`src/rtl/std_piso_shift_if.sv`:
```
// Word-in / bit-out bundle for the parallel-in serial-out transmitter.
// The producer (master) drives the word and bit tick; the transmitter (slave) drives the line.
interface std_piso_shift_if #(
    parameter int DW = 8
);
    logic [DW-1:0] din;
    logic          din_valid;
    logic          din_ready;
    logic          bit_en;
    logic          sout;
    logic          sout_valid;
    logic          last;
    logic          busy;

    modport master (
        output din, din_valid, bit_en,
        input  din_ready, sout, sout_valid, last, busy
    );

    modport slave (
        input  din, din_valid, bit_en,
        output din_ready, sout, sout_valid, last, busy
    );
endinterface

```
`src/rtl/std_piso_shift.sv`:
```
// Parallel-in serial-out transmitter: takes a DW-bit word on valid/ready and
// shifts it out one bit per bit_en tick on a registered line, back-to-back capable.
module std_piso_shift #(
    parameter int DW         = 8,
    parameter bit LSB_FIRST  = 1'b1,
    parameter bit INV_OUT    = 1'b0,
    parameter bit IDLE_LEVEL = 1'b1
) (
    input  logic            clk,
    input  logic            rst,
    std_piso_shift_if.slave bus
);

    localparam int            CW       = $clog2(DW);
    localparam logic [CW-1:0] LAST_CNT = CW'(DW - 1);

    typedef enum logic [0:0] {
        IDLE  = 1'b0,
        SHIFT = 1'b1
    } state_t;

    state_t          state_r, state_n_s;
    logic [CW-1:0]   cnt_r, cnt_n_s, cnt_inc_s;
    logic [DW-1:0]   shreg_r, shreg_n_s;
    logic            sout_r, sout_n_s;
    logic            sout_valid_r, sout_valid_n_s;
    logic            last_r, last_n_s;
    logic            din_ready_s;

    // Bit that goes on the line next, taken from the head of a word.
    function automatic logic head_bit(input logic [DW-1:0] word);
        if (LSB_FIRST) begin
            head_bit = word[0];
        end else begin
            head_bit = word[DW-1];
        end
    endfunction

    // Word with its head bit consumed, so the following bit becomes the head.
    function automatic logic [DW-1:0] advance_word(input logic [DW-1:0] word);
        if (LSB_FIRST) begin
            advance_word = {1'b0, word[DW-1:1]};
        end else begin
            advance_word = {word[DW-2:0], 1'b0};
        end
    endfunction

    // Next-state, datapath and handshake decode.
    always_comb begin
        state_n_s      = state_r;
        cnt_n_s        = cnt_r;
        shreg_n_s      = shreg_r;
        sout_n_s       = sout_r;
        sout_valid_n_s = sout_valid_r;
        last_n_s       = last_r;
        din_ready_s    = 1'b0;
        cnt_inc_s      = cnt_r + CW'(1);
        case (state_r)
            IDLE: begin
                din_ready_s = 1'b1;
                if (bus.din_valid) begin
                    state_n_s      = SHIFT;
                    cnt_n_s        = {CW{1'b0}};
                    shreg_n_s      = advance_word(bus.din);
                    sout_n_s       = head_bit(bus.din) ^ INV_OUT;
                    sout_valid_n_s = 1'b1;
                    last_n_s       = 1'b0;
                end else begin
                    sout_n_s       = IDLE_LEVEL;
                    sout_valid_n_s = 1'b0;
                    last_n_s       = 1'b0;
                end
            end
            SHIFT: begin
                din_ready_s = last_r & bus.bit_en;
                if (bus.bit_en) begin
                    if (last_r) begin
                        // A waiting word follows the last bit with no idle gap.
                        if (bus.din_valid) begin
                            state_n_s      = SHIFT;
                            cnt_n_s        = {CW{1'b0}};
                            shreg_n_s      = advance_word(bus.din);
                            sout_n_s       = head_bit(bus.din) ^ INV_OUT;
                            sout_valid_n_s = 1'b1;
                            last_n_s       = 1'b0;
                        end else begin
                            state_n_s      = IDLE;
                            cnt_n_s        = {CW{1'b0}};
                            shreg_n_s      = {DW{1'b0}};
                            sout_n_s       = IDLE_LEVEL;
                            sout_valid_n_s = 1'b0;
                            last_n_s       = 1'b0;
                        end
                    end else begin
                        cnt_n_s   = cnt_inc_s;
                        shreg_n_s = advance_word(shreg_r);
                        sout_n_s  = head_bit(shreg_r) ^ INV_OUT;
                        last_n_s  = (cnt_inc_s == LAST_CNT);
                    end
                end else begin
                    state_n_s = SHIFT;
                end
            end
            default: begin
                state_n_s      = IDLE;
                cnt_n_s        = {CW{1'b0}};
                shreg_n_s      = {DW{1'b0}};
                sout_n_s       = IDLE_LEVEL;
                sout_valid_n_s = 1'b0;
                last_n_s       = 1'b0;
            end
        endcase
    end

    // State, counter, shift register and registered line outputs.
    always_ff @(posedge clk or posedge rst) begin
        if (rst) begin
            state_r      <= IDLE;
            cnt_r        <= {CW{1'b0}};
            shreg_r      <= {DW{1'b0}};
            sout_r       <= IDLE_LEVEL;
            sout_valid_r <= 1'b0;
            last_r       <= 1'b0;
        end else begin
            state_r      <= state_n_s;
            cnt_r        <= cnt_n_s;
            shreg_r      <= shreg_n_s;
            sout_r       <= sout_n_s;
            sout_valid_r <= sout_valid_n_s;
            last_r       <= last_n_s;
        end
    end

    assign bus.din_ready  = din_ready_s;
    assign bus.sout       = sout_r;
    assign bus.sout_valid = sout_valid_r;
    assign bus.last       = last_r;
    assign bus.busy       = (state_r == SHIFT);

endmodule
```
`src/flat_wrapper.sv`:
```
// flat-port wrapper written by rule: the top's interface ports become plain ports
module std_piso_shift_flat 
#(
    parameter int DW         = 8,
    parameter bit LSB_FIRST  = 1'b1,
    parameter bit INV_OUT    = 1'b0,
    parameter bit IDLE_LEVEL = 1'b1
)
  (clk, rst, bus_din, bus_din_valid, bus_bit_en, bus_din_ready, bus_sout, bus_sout_valid, bus_last, bus_busy);
  std_piso_shift_if #(.DW(DW)) bus_i ();
  input  logic clk;
  input  logic rst;
  input wire logic [$bits(bus_i.din)-1:0] bus_din;
  input wire logic [$bits(bus_i.din_valid)-1:0] bus_din_valid;
  input wire logic [$bits(bus_i.bit_en)-1:0] bus_bit_en;
  output wire logic [$bits(bus_i.din_ready)-1:0] bus_din_ready;
  output wire logic [$bits(bus_i.sout)-1:0] bus_sout;
  output wire logic [$bits(bus_i.sout_valid)-1:0] bus_sout_valid;
  output wire logic [$bits(bus_i.last)-1:0] bus_last;
  output wire logic [$bits(bus_i.busy)-1:0] bus_busy;
  assign bus_i.din = bus_din;
  assign bus_i.din_valid = bus_din_valid;
  assign bus_i.bit_en = bus_bit_en;
  assign bus_din_ready = bus_i.din_ready;
  assign bus_sout = bus_i.sout;
  assign bus_sout_valid = bus_i.sout_valid;
  assign bus_last = bus_i.last;
  assign bus_busy = bus_i.busy;
  std_piso_shift #(.DW(DW), .LSB_FIRST(LSB_FIRST), .INV_OUT(INV_OUT), .IDLE_LEVEL(IDLE_LEVEL)) u_core (.clk(clk), .rst(rst), .bus(bus_i));
endmodule
```
`config.mk`:
```
export PLATFORM = ihp-sg13g2
export DESIGN_NAME = std_piso_shift_flat
export DESIGN_NICKNAME = d
export VERILOG_FILES = /design/src/rtl/std_piso_shift_if.sv /design/src/rtl/std_piso_shift.sv /design/src/flat_wrapper.sv
export SDC_FILE = /design/constraint.sdc
export NUM_CORES = 1
export LEC_CHECK = 0
export ABC_AREA = 1
export BUFFER_PORTS_ARGS = -buffer_cell sg13g2_buf_2
export CAP_MARGIN = 30
export CORE_AREA = 18 18 81 84
export DETAILED_ROUTE_END_ITERATION = 8
export DIE_AREA = 0 0 99 102
export MAX_ROUTING_LAYER = Metal4
export SLEW_MARGIN = 40
export SYNTH_ARGS = -nofsm -noshare
export SYNTH_HDL_FRONTEND = slang
export SYNTH_SLANG_ARGS = --single-unit
export TNS_END_PERCENT = 30
```
`constraint.sdc`:
```
create_clock -name clk -period 0.9 [get_ports clk]
set_input_delay 0.09 -clock clk [delete_from_list [all_inputs] [get_ports clk]]
set_output_delay 0.09 -clock clk [all_outputs]
set_load 0.1 [all_outputs]
```
=== Yosys cells after proc, flatten, opt, wreduce, memory -nomap -nowiden ===
Index checks and enable logic that the tools add are counted.

* Logic and storage cells: 39
* Input port bits: 12
* Register bits after elaboration: 15

* Multiplexer cells: 24
* Equal/unequal tests: 4
* Add/sub/neg operators: 1
* Reductions and logical operators: 2
* Bitwise gates (word level): 2

{| class="wikitable"
|+ Operator list
! operator !! number
|-
| 8-bit 2-to-1 mux || 2
|-
| 8-bit case mux with 2 select lines || 1
|-
| 7-bit 2-to-1 mux || 2
|-
| 1-bit 2-to-1 mux || 10
|-
| 1-bit case mux with 2 select lines || 5
|-
| 3-bit 2-to-1 mux || 3
|-
| 2-bit inequality test (second input constant) || 3
|-
| 3-bit case mux with 2 select lines || 1
|-
| 2-bit AND reduction || 2
|-
| 3-bit by 1-bit adder with 3-bit output (second input constant) || 1
|-
| 3-bit == test (second input constant) || 1
|-
| 1-bit bitwise AND || 1
|-
| 1-bit inverter || 1
|}

=== Logic depth before layout (Yosys ltp) ===
Gate-level depths: netlist (run 1).

* Depth in word-level cells: 5
* Mapped depth: 7
* Gate-level depth less buffers: 7

=== Least setup slack after synthesis (run 1) ===
No wires, ideal clock.

* Path type: register -> register
* Start point: register u_core.last_r, in the netlist u_core.bus.last
* End point: register u_core.state_r, in the netlist u_core.bus.busy
* Library setup time: 0.139 ns
* Stages on the path, launching flop included: 6
* Arrival time: 1.182 ns
* Clock period less this slack: 1.320 ns
* Slack: -0.420 ns
* Required time: 0.761 ns
* Cells stage by stage: dfrbpq_1 -> inv_1 -> nand2_1 -> nand2_1 -> inv_1 -> nand2_1

* Cells in the longest elaborated chain, start to end: 3

{| class="wikitable"
|+ RTL lines
! element !! RTL line !! text
|-
| start, declared || std_piso_shift.sv:27 || <nowiki>logic last_r, last_n_s;</nowiki>
|-
| start signal, assigned || std_piso_shift.sv:130 || <nowiki>last_r <= last_n_s;</nowiki>
|-
| 1-bit 2-to-1 mux || std_piso_shift.sv:77 || <nowiki>if (last_r) begin</nowiki>
|-
| 1-bit 2-to-1 mux || std_piso_shift.sv:76 || <nowiki>if (bus.bit_en) begin</nowiki>
|-
| 1-bit case mux with 2 select lines || std_piso_shift.sv:58 || <nowiki>case (state_r)</nowiki>
|-
| named net u_core.state_n_s || std_piso_shift.sv:22 || <nowiki>state_t state_r, state_n_s;</nowiki>
|-
| end signal, assigned || std_piso_shift.sv:125 || <nowiki>state_r <= state_n_s;</nowiki>
|-
| end, declared || std_piso_shift.sv:22 ||
|}

The timed path passes the listed nets, and every way through them passes these cells.
A chain may end at the register's enable or synchronous reset.

=== Worst setup path after layout (run 1) ===
* Start point: register u_core.last_r, in the netlist u_core.bus.last
* End point: output port bus_din_ready

* Cells in the longest elaborated chain, start to end: 2

{| class="wikitable"
|+ RTL lines
! element !! RTL line !! text
|-
| 1-bit bitwise AND || std_piso_shift.sv:75 || <nowiki>din_ready_s = last_r & bus.bit_en;</nowiki>
|-
| 1-bit case mux with 2 select lines || std_piso_shift.sv:58 ||
|-
| end, declared || flat_wrapper.sv:16 || <nowiki>output wire logic [$bits(bus_i.din_ready)-1:0] bus_din_ready;</nowiki>
|}

No other way between the ends.

==> results by group, run 1 <==
Worst setup path
  – CP arrival: 0.75 ns
  – CP cell instances: inv_1 -> nand2_2 -> nand2_2 -> inv_4 -> buf_8
  – CP max stage cell: dfrbpq_2
  – Maximum fanout along the worst path: 4
  – Worst setup path class: reg -> out
  – CP endpoint kind: primary output
  – Most common cell on crit path: nand2_2
  – Top Family by Delay on Critical Path: flip-flops
  – Worst Setup Start Kind: flop
  – Worst Path Required: 0.81 ns
  – CP max stage delay: approximately 0.22 ns
  – Buffer and inverter count on the worst path: 3

Routing
  – DRT iter0 DRCs: 19
  – Metal3 wire length: roughly 1.1 mm
  – DR WL Metal4: 0 µm
  – Wire per inst: about 18 µm
  – WL final: roughly 2.3 mm
  – DR vias: ~650
  – Vias per Instance: between 5 and 6
  – DRC: 0
  – DRT Pass-1 Iters: 2
  – Metal2 Wirelength: between 1 and 1.5 mm
  – Final ANT Viol Nets: 0

Synthesis
  – Proportion of synthesized area in mux cells: 0%
  – Simple-gate share of the synthesized area: a little under two fifths
  – Synth area leaders: dfrbpq_1, nand2_1, nor2_1, inv_1, nor2b_1
  – Yosys cell types: 13
  – Netlist Area Pre-Place: between 1000 and 1500 µm²
  – Syn_area_per_cell: 13.6 µm²
  – Mapped Cells: 99
  – Compound-gate portion of the synthesized area: 4.04%
  – Main combinational cell family by area after synthesis: simple AND/OR/NAND/NOR gates
  – Sequential area share after synthesis: between 50% and 60%
  – Flops & latches, synth: 14
  – Xor/xnor share of the synthesized area: 0%
  – Synth warn: 1
  – Largest area contributor in the netlist: dfrbpq_1
  – Top cell type's share of synthesized area: between 50% and 60%
  – Syn nets: 111

Layout
  – Non-filler cells, final: about 130
  – Area Overhead vs Synth: 19.7%
  – Nets@finish: 142
  – Multi-input logic area: about 570 µm²
  – Filler instances: 271
  – Number of diodes: 0
  – Register area: 689 µm²
  – Ratio of cells with drive above 1 in the final layout: between 20% and 30%
  – Finished layout cell area: 1610 µm²
  – Final core utilization: approximately two fifths

Floorplan
  – Die ar.: between 10000 and 15000 µm²
  – Chip width: between 90 and 100 µm
  – Core Box Area: roughly 4000 µm²
  – I/O pin count: 17
  – Tap cell count: 0
  – Die height: between 100 and 150 µm
  – Row count: 17
  – Initial Utilization: 33.6%

Worst hold path
  – Hold Crit Class: in -> reg

Clocking
  – Clock-pin slew on the worst setup and hold paths: approximately 0.08 ns
  – CTS root buf: buf_2
  – H-tree depth: 1
  – Maximum root-to-sink buffer count: 2
  – CTS sink count: 14
  – CTS buffer count: 3
  – CTS hold repair buffers: 0
  – Worst-Skew Late Latency: 0.18 ns
  – CTS tree: done

STA
  – Fin crit period: 0.836 ns
  – Clk_skew: 0.00354 ns
  – Final Hold Vio Count: 0
  – Max-Slew Margin vs Limit: around 91%
  – Final setup viols: 0
  – Final Cycle Share: 92.9%
  – Worst Max-Slew Pin Slew: ~0.22 ns
  – Max-fanout violation count: 0
  – Fmax achieved: roughly 1.2 GHz
  – Slew Viols, Final: 0

Place
  – GP Congestion: around 0.6
  – Placed cells: approximately 120
  – Placed cell areas: ~1500 µm²
  – # port buffers: 16
  – Dpl hpwl: 1.80 mm

Global routing
  – Grt ovf: 0
  – First-pass GRT wire length: about 3.9 mm
  – Pin count of the biggest net entering global routing: 9
  – Number of antenna violations at the first check in global routing: 0
  – Vias in the first global route: slightly below 700
  – GR Util All Layers: under 10%

Pwr
  – Leak: between 0.15 and 0.2 µW
  – PD cells: roughly 1300 nW/µm²
  – VDD IR max: 7990 µV
  – Overall power: about 2100 µW

Job
  – Max_cap viols: 0

Outcome
  – Status: finished, final reports clean
## registers in the layout (all words and copies together), names as in the netlist
register,flops
u_core.bus.last,1
u_core.bus.sout,1
u_core.cnt_r,3
u_core.bus.sout_valid,1
u_core.shreg_r,7
u_core.bus.busy,1
## per-layer routing
| layer | part of all wire, % | vias up | track usage, % |
|---|---|---|---|
| Metal5 | 0 | - | - |
| Metal4 | 0 | 0 | 0 |
| Metal3 | 46 | 0 | 5.98 |
| Metal2 | 54 | 280 | 8.18 |
| Metal1 | - | 369 | - |
## worst reg2reg max path: stages (launching register included)
cell and delay, ns:
dfrbpq_2 0.23, nand2_2 0.07, inv_2 0.04, nor2_2 0.09
buf_2 0.12, nand2_1 0.05, nor2_1 0.07, nor2_1 0.04
## where the power goes
part | switching [µW] | total (µW) | internal [µW]
clock network | 127 | 195 | 67.4
logic | 454 | 678 | 224
registers | 98.0 | 1230 | 1130
total | 679 | 2100 | 1420
## cell type report
class,instances,share of cell area [%]
Inverter,13,4.95
Timing Repair Buffer,27,15.2
Clock buffer,3,1.69
Multi-Input combinational cell,71,35.4
Sequential cell,14,42.8
## stage by stage
| stage | TNS [ns] | worst slack [ns] | hold slack (ns) |
|---|---|---|---|
| final | 0 | 0.0643 | 0.0744 |
| after global routing | -0.00604 | -0.00604 | 0.0763 |
| after CTS | 0 | 0.00614 | 0.0731 |
| after detailed placement | 0 | 0.0850 | 0.274 |
| after global placement | 0 | 0.118 | 0.271 |
| after floorplan | -0.0500 | -0.0237 | 0.194 |
## layout by cell type (no fill, tap or decap), types with 3 or more instances in the layout
cell,synthesis,layout
buf_1,0,8
buf_2,0,21
dfrbpq_1,14,12
inv_1,11,10
nand2_1,30,28
nand2_2,1,3
nand3_1,5,5
nor2_1,20,20
nor2b_1,6,6
o21ai_1,4,4
## cells in the mapped netlist
| cell | instances |
|---|---|
| a21oi_1 | 2 |
| buf_8 | 1 |
| dfrbpq_1 | 14 |
| inv_1 | 11 |
| inv_2 | 2 |
| nand2_1 | 30 |
| nand2_2 | 1 |
| nand3_1 | 5 |
| nand3b_1 | 1 |
| nor2_1 | 20 |
| nor2_2 | 2 |
| nor2b_1 | 6 |
| o21ai_1 | 4 |
## worst paths after layout
kind / endpoint / startpoint / slack, ns / depth (start not counted)
hold reg to reg: u_core.bus.sout_valid / u_core.bus.sout_valid / 0.30 / 2
setup reg to reg: u_core.shreg_r[0] / u_core.bus.busy / 0.09 / 7
setup / recovery: bus_din_ready / u_core.bus.last / 0.06 / 5
max in group asynchronous: u_core.shreg_r[0] / rst / 0.44 / 3
min in group asynchronous: u_core.shreg_r[4] / rst / 0.24 / 2
hold / removal: u_core.shreg_r[6] / bus_din[7] / 0.07 / 3
## kinds of logic after synthesis
family                 count (synthesis)
AOI/OAI and AO/OA                      6
DFF                                   14
and+or+nand+nor                       65
buffers and inverters                 14
## timing repair
item	CTS	global route
setup buffers	0	5
pin swaps	0	2
endpoints found under the setup margin	1	9
resized for setup	2	1
Power figures use the tool's default switching activity.
==> run 2, diff against run 1 <==
==> constraint.sdc (replaced) <==
create_clock -name clk -period 0.8 [get_ports clk]
set_input_delay 0.08 -clock clk [delete_from_list [all_inputs] [get_ports clk]]
set_output_delay 0.08 -clock clk [all_outputs]
set_load 0.1 [all_outputs]
==> results by group, run 2 (synthesized netlist as in run 1, its figures left out) <==
Clocking
  – CTS tree: done
  – Maximum root-to-sink buffer count: 2 (unchanged)
  – Worst-Skew Late Latency: 0.18 ns (about the same)
  – CTS buffer count: 3 (unchanged)
  – CTS hold repair buffers: 0 (unchanged)
  – H-tree depth: 1 (unchanged)
  – Clock-pin slew on the worst setup and hold paths: 0.08 ns (about the same)
  – CTS root buf: buf_2
  – CTS sink count: 14 (unchanged)

STA
  – Post-route setup slack: -0.0439 ns (-0.108 ns)
  – Clk_skew: 0.00238 ns (-0.00117 ns)
  – Worst Max-Slew Pin Slew: 0.214 ns (-0.000865 ns)
  – Fin crit period: 0.844 ns
  – Slew Viols, Final: 0 (unchanged)
  – Final Hold Vio Count: 0 (unchanged)
  – RSZ-0062 raised after global routing: yes
  – Final Cycle Share: 105%
  – Setup TNS: -0.217 ns (-0.217 ns)
  – Final setup viols: 12 (+12)
  – Max-fanout violation count: 0 (unchanged)
  – Fmax achieved: roughly 1.2 GHz
  – WHS: 0.0642 ns (-0.0102 ns)
  – Max-Slew Margin vs Limit: 91.4% (about the same)

Global routing
  – Vias in the first global route: 738 (+8.7%)
  – GR Util All Layers: 5.28% (+0.46 points)
  – First-pass GRT wire length: 4.18 mm (+8.6%)
  – Pin count of the biggest net entering global routing: 9 (unchanged)
  – Number of antenna violations at the first check in global routing: 0 (unchanged)
  – Grt ovf: 0 (unchanged)

Worst setup path
  – Most common cell on crit path: nand2_2
  – Worst setup path class: reg -> out
  – Maximum fanout along the worst path: 4 (unchanged)
  – CP max stage cell: dfrbpq_2
  – CP cell instances: buf_2 -> nand2_2 -> nand2_2 -> inv_4 -> buf_16
  – Worst Path Required: 0.72 ns (-0.09 ns)
  – R2R setup slack: -0.04 ns (-0.13 ns)
  – CP Capture Point: bus_din_ready
  – Worst R2R Start: u_core.bus.busy
  – CP arrival: 0.76 ns (about the same)
  – CP max stage delay: 0.23 ns (about the same)
  – Reg2reg path depth: 6 (-1)
  – Crit Reg-Reg Endpoint: u_core.cnt_r[1]
  – CP endpoint kind: primary output
  – CP startpoint: u_core.bus.busy
  – Worst Setup Start Kind: flop

Place
  – Dpl hpwl: 1.85 mm (+2.7%)
  – GP Congestion: 0.605 (unchanged)
  – Placed cell areas: 1570 µm² (+1.9%)
  – # port buffers: 16 (unchanged)
  – Placed cells: 121 (unchanged)

Routing
  – Metal2 Wirelength: 1.30 mm (+4.5%)
  – Metal3 wire length: 1.20 mm (+11%)
  – DRT iter0 DRCs: 31 (+12)
  – Wire per inst: 19.0 µm (+4.9%)
  – Vias per Instance: 5.07 (about the same)
  – WL final: 2.57 mm (+11%)
  – DR WL Metal4: 70 µm (+70 µm)
  – DR vias: 684 (+5.4%)
  – DRT Pass-1 Iters: 4 (+2)
  – Final ANT Viol Nets: 0 (unchanged)
  – DRC: 0 (unchanged)

Layout
  – Top Registers: u_core.shreg_r x7, u_core.cnt_r x3
  – Nets@finish: 148 (+4.2%)
  – Finished layout cell area: 1820 µm² (+13%)
  – Area Overhead vs Synth: 35.0%
  – Most frequent cells in the layout: nand2_1, buf_2, nor2_1
  – Ratio of cells with drive above 1 in the final layout: 34.8% (+9.8 points)
  – Non-filler cells, final: 135 (+5.5%)
  – Top reg by flops: u_core.shreg_r
  – Commonest non-fill, non-tap cell in the layout: nand2_1
  – Number of diodes: 0 (unchanged)
  – Largest register FFs: 7 (unchanged)

Pwr
  – PD cells: 1390 nW/µm² (+6.8%)
  – Leak: 0.149 µW (-4.5%)
  – VDD IR max: 8240 µV (+3.1%)
  – Overall power: 2530 µW (+20%)

Floorplan
  – Tap cell count: 0 (unchanged)
  – Initial Utilization: 33.6% (unchanged)
  – I/O pin count: 17 (unchanged)
  – Core Box Area: 4010 µm² (unchanged)
  – Row count: 17 (unchanged)
  – Die height: 102 µm (unchanged)
  – Chip width: 99 µm (unchanged)
  – Die ar.: 10100 µm² (unchanged)

Outcome
  – Failing checks: negative setup slack
  – Status: finished, violations left

Worst hold path
  – Hold Crit Class: in -> reg

Job
  – Max_cap viols: 0 (unchanged)
run 2: cell types whose count changed in the layout (fill, tap and decap cells not counted), sizes merged:
cell	delta
buf	+7
run 2: timing repair:
item                       in CTS  in global routing
setup endpoints to repair       1                 14
pin swaps                       1                  6
setup buffers                   5                  5
cloned                          0                  0
resized for setup               6                 18
run 2: worst min-delay path by stage:
stage                          start                end  slack [ns]  depth (start not counted)
after floorplan           bus_din[7]  u_core.shreg_r[6]        0.18                          2
after global placement    bus_din[7]  u_core.shreg_r[6]        0.26                          3
after detailed placement  bus_din[7]  u_core.shreg_r[6]        0.27                          3
after CTS                 bus_din[7]  u_core.shreg_r[6]        0.05                          3
after global routing      bus_din[7]  u_core.shreg_r[6]        0.05                          3
final                     bus_din[7]  u_core.shreg_r[6]        0.06                          3
run 2: through the flow:
stage | setup WS [ns] | utilization [%]
final | -0.0439 | 45.3
after detailed placement | 0.0368 | 39.0
after CTS | -0.0327 | 41.9
after global placement | 0.0712 | 39.0
after floorplan | -0.124 | -
after global routing | -0.0999 | 45.3
run 2: layout make-up:
class | count | area (µm²)
Inverter | 13 | 81.6
Fill cell | 242 | 2190
Clock buffer | 4 | 34.5
Multi-Input combinational cell | 71 | 599
Sequential cell | 14 | 689
Timing Repair Buffer | 33 | 414
run 2: where the power goes:
part	internal [µW]	total, µW	switching, µW
combinational	352	915	563
sequential	1270	1390	113
clock	89.5	230	140
run 2: routing by layer:
metal / vias up / GRT usage, % / share of wire [%]
Metal1: 385 / - / -
Metal2: 286 / 8.98 / 51
Metal4: 0 / 0 / 2.7
Metal5: - / - / 0
Metal3: 13 / 6.54 / 47
run 2: worst max-delay path, delay by kind of cell, from the launching register on:
kind                   cells  cell delay [ns]
flip-flops                 1             0.23
AND/OR/NAND/NOR            2             0.14
buffers and inverters      3             0.21
==> run 3, diff against run 2 <==
--- a/config.mk
+++ b/config.mk
@@ -12,6 +12,7 @@
 export DETAILED_ROUTE_END_ITERATION = 8
 export DIE_AREA = 0 0 99 102
 export MAX_ROUTING_LAYER = Metal4
+export SKIP_CTS_REPAIR_TIMING = 1
 export SLEW_MARGIN = 40
 export SYNTH_ARGS = -nofsm -noshare
 export SYNTH_HDL_FRONTEND = slang
==> results by group, run 3 (synthesized netlist as in run 1, its figures left out) <==
Pwr
  – Overall power: 2480 µW (-2.1%)
  – Switching Power: 797 µW (-2.4%)
  – VDD IR max: 8070 µV (-2.0%)
  – Comb pwr share: 34.6% (-1.6 points)
  – Clock network power share: 9.5% (+0.4 points)
  – Leak: 0.152 µW (+1.8%)
  – PD cells: 1420 nW/µm² (+2.1%)
  – Sw frac: 32.1% (-0.10 points)
  – Sequential share of power: 55.9% (+1.1 points)
  – Internal power: 1680 µW (-1.9%)

Floorplan
  – Die height: 102 µm (unchanged)
  – Core Box Area: 4010 µm² (unchanged)
  – Tap cell count: 0 (unchanged)
  – Row count: 17 (unchanged)
  – Chip width: 99 µm (unchanged)
  – Initial Utilization: 33.6% (unchanged)
  – I/O pin count: 17 (unchanged)
  – Die ar.: 10100 µm² (unchanged)

STA
  – Max-fanout violation count: 0 (unchanged)
  – Final Cycle Share: 106% (+0.31 points)
  – RSZ-0062 raised after global routing: yes
  – Slew Viols, Final: 0 (unchanged)
  – Worst Max-Slew Pin Slew: 0.215 ns (+0.000110 ns)
  – WHS: 0.0639 ns (-0.000240 ns)
  – Fmax achieved: 1.18 GHz (-0.30%)
  – Final setup viols: 2 (-10)
  – Clk_skew: 0.00163 ns (-0.000747 ns)
  – Max-Slew Margin vs Limit: 91.4% (about the same)
  – Fin crit period: 0.846 ns (+0.00251 ns)
  – Post-route setup slack: -0.0464 ns (-0.00251 ns)
  – Final Hold Vio Count: 0 (unchanged)

Worst setup path
  – CP cell instances: buf_1 -> nand2_2 -> nand2_2 -> inv_4 -> buf_16
  – CP max stage cell: dfrbpq_2
  – Most common cell on crit path: nand2_2
  – CP max stage delay: 0.23 ns (about the same)
  – CP endpoint kind: primary output
  – Worst Path Required: 0.72 ns (about the same)
  – Worst setup path class: reg -> out
  – CP arrival: 0.77 ns (about the same)
  – Maximum fanout along the worst path: 5 (+1)
  – Worst Setup Start Kind: flop

Job
  – Max_cap viols: 0 (unchanged)

Layout
  – Top Registers: u_core.shreg_r x7, u_core.cnt_r x3
  – Non-filler cells, final: 136 (+0.74%)
  – Ratio of cells with drive above 1 in the final layout: 27.2% (-7.6 points)
  – Most frequent cells in the layout: nand2_1, buf_2, nor2_1
  – Nets@finish: 149 (+0.68%)
  – Area Overhead vs Synth: 29.5%
  – Top reg by flops: u_core.shreg_r
  – Commonest non-fill, non-tap cell in the layout: nand2_1
  – Number of diodes: 0 (unchanged)
  – Largest register FFs: 7 (unchanged)
  – Final core utilization: 43.5% (-1.9 points)

Clocking
  – CTS buffer count: 3 (unchanged)
  – Worst-Skew Late Latency: 0.18 ns (about the same)
  – CTS tree: done
  – H-tree depth: 1 (unchanged)
  – Maximum root-to-sink buffer count: 2 (unchanged)
  – CTS root buf: buf_2
  – CTS sink count: 14 (unchanged)
  – Clock-pin slew on the worst setup and hold paths: 0.08 ns (about the same)

Global routing
  – Vias in the first global route: 710 (-3.8%)
  – First-pass GRT wire length: 4.02 mm (-3.8%)
  – Grt ovf: 0 (unchanged)
  – GR Util All Layers: 5.10% (-0.19 points)
  – Pin count of the biggest net entering global routing: 9 (unchanged)
  – Number of antenna violations at the first check in global routing: 0 (unchanged)

Routing
  – WL final: 2.48 mm (-3.5%)
  – DRT iter0 DRCs: 68 (+120%)
  – Wire per inst: 18.2 µm (-4.2%)
  – Vias per Instance: 5.04 (-0.45%)
  – DRT Pass-1 Iters: 4 (unchanged)
  – DRC: 0 (unchanged)
  – DR vias: 686 (+0.29%)
  – Final ANT Viol Nets: 0 (unchanged)

Outcome
  – Failing checks: negative setup slack
  – Status: finished, violations left

Place
  – GP Congestion: 0.605 (unchanged)
  – # port buffers: 16 (unchanged)
  – Placed cells: 121 (unchanged)
  – Dpl hpwl: 1.85 mm (unchanged)

Worst hold path
  – Hold Crit Class: in -> reg
## run 3: final timing paths
kind,startpoint,to,slack [ns],cells past startpoint
hold / removal,bus_din[7],u_core.shreg_r[6],0.06,3
max in group asynchronous,rst,u_core.bus.sout,0.47,3
setup / recovery,u_core.bus.busy,bus_din_ready,-0.05,5
hold reg to reg,u_core.bus.sout_valid,u_core.bus.sout_valid,0.30,2
setup reg to reg,u_core.bus.busy,u_core.bus.sout,0,6
min in group asynchronous,rst,u_core.bus.last,0.26,3
## run 3: area by class of cell
type | instances | area (µm²)
flip-flops and latches | 14 | 689
inverters | 13 | 79.8
clock buffers | 4 | 34.5
fillers | 245 | 2270
multi-input cells | 71 | 577
repair buffers | 34 | 363
## run 3: per-layer routing
| layer | vias up | routed length, µm | track usage, % |
|---|---|---|---|
| Metal1 | 383 | - | - |
| Metal2 | 291 | 1220 | 8.65 |
| Metal3 | 12 | 1200 | 6.32 |
| Metal4 | 0 | 68 | 0 |
| Metal5 | - | 0 | - |
## run 3: stage by stage
step	setup WS, ns	setup TNS, ns	area (µm²)
after global placement	0.0712	0	1570
after CTS	-0.0958	-0.0958	1600
after floorplan	-0.124	-1.13	1360
after global routing	-0.0950	-0.656	1740
final	-0.0464	-0.0476	1740
after detailed placement	0.0368	0	1570
## run 3: critical path: cells and delay by family (launching register included)
kind                   cells  cell delay [ns]
DFF                        1             0.23
buffers and inverters      3             0.21
and+or+nand+nor            2             0.15
## run 3: power groups by stage
| stage | clock network [µW] | logic (µW) | registers (µW) |
|---|---|---|---|
| after CTS | 241 | 776 | 1380 |
| after detailed placement | 0 | 774 | 1410 |
| after floorplan | 0 | 463 | 1510 |
| after global routing | 271 | 956 | 1410 |
| final | 235 | 858 | 1390 |
| after global placement | 0 | 765 | 1400 |
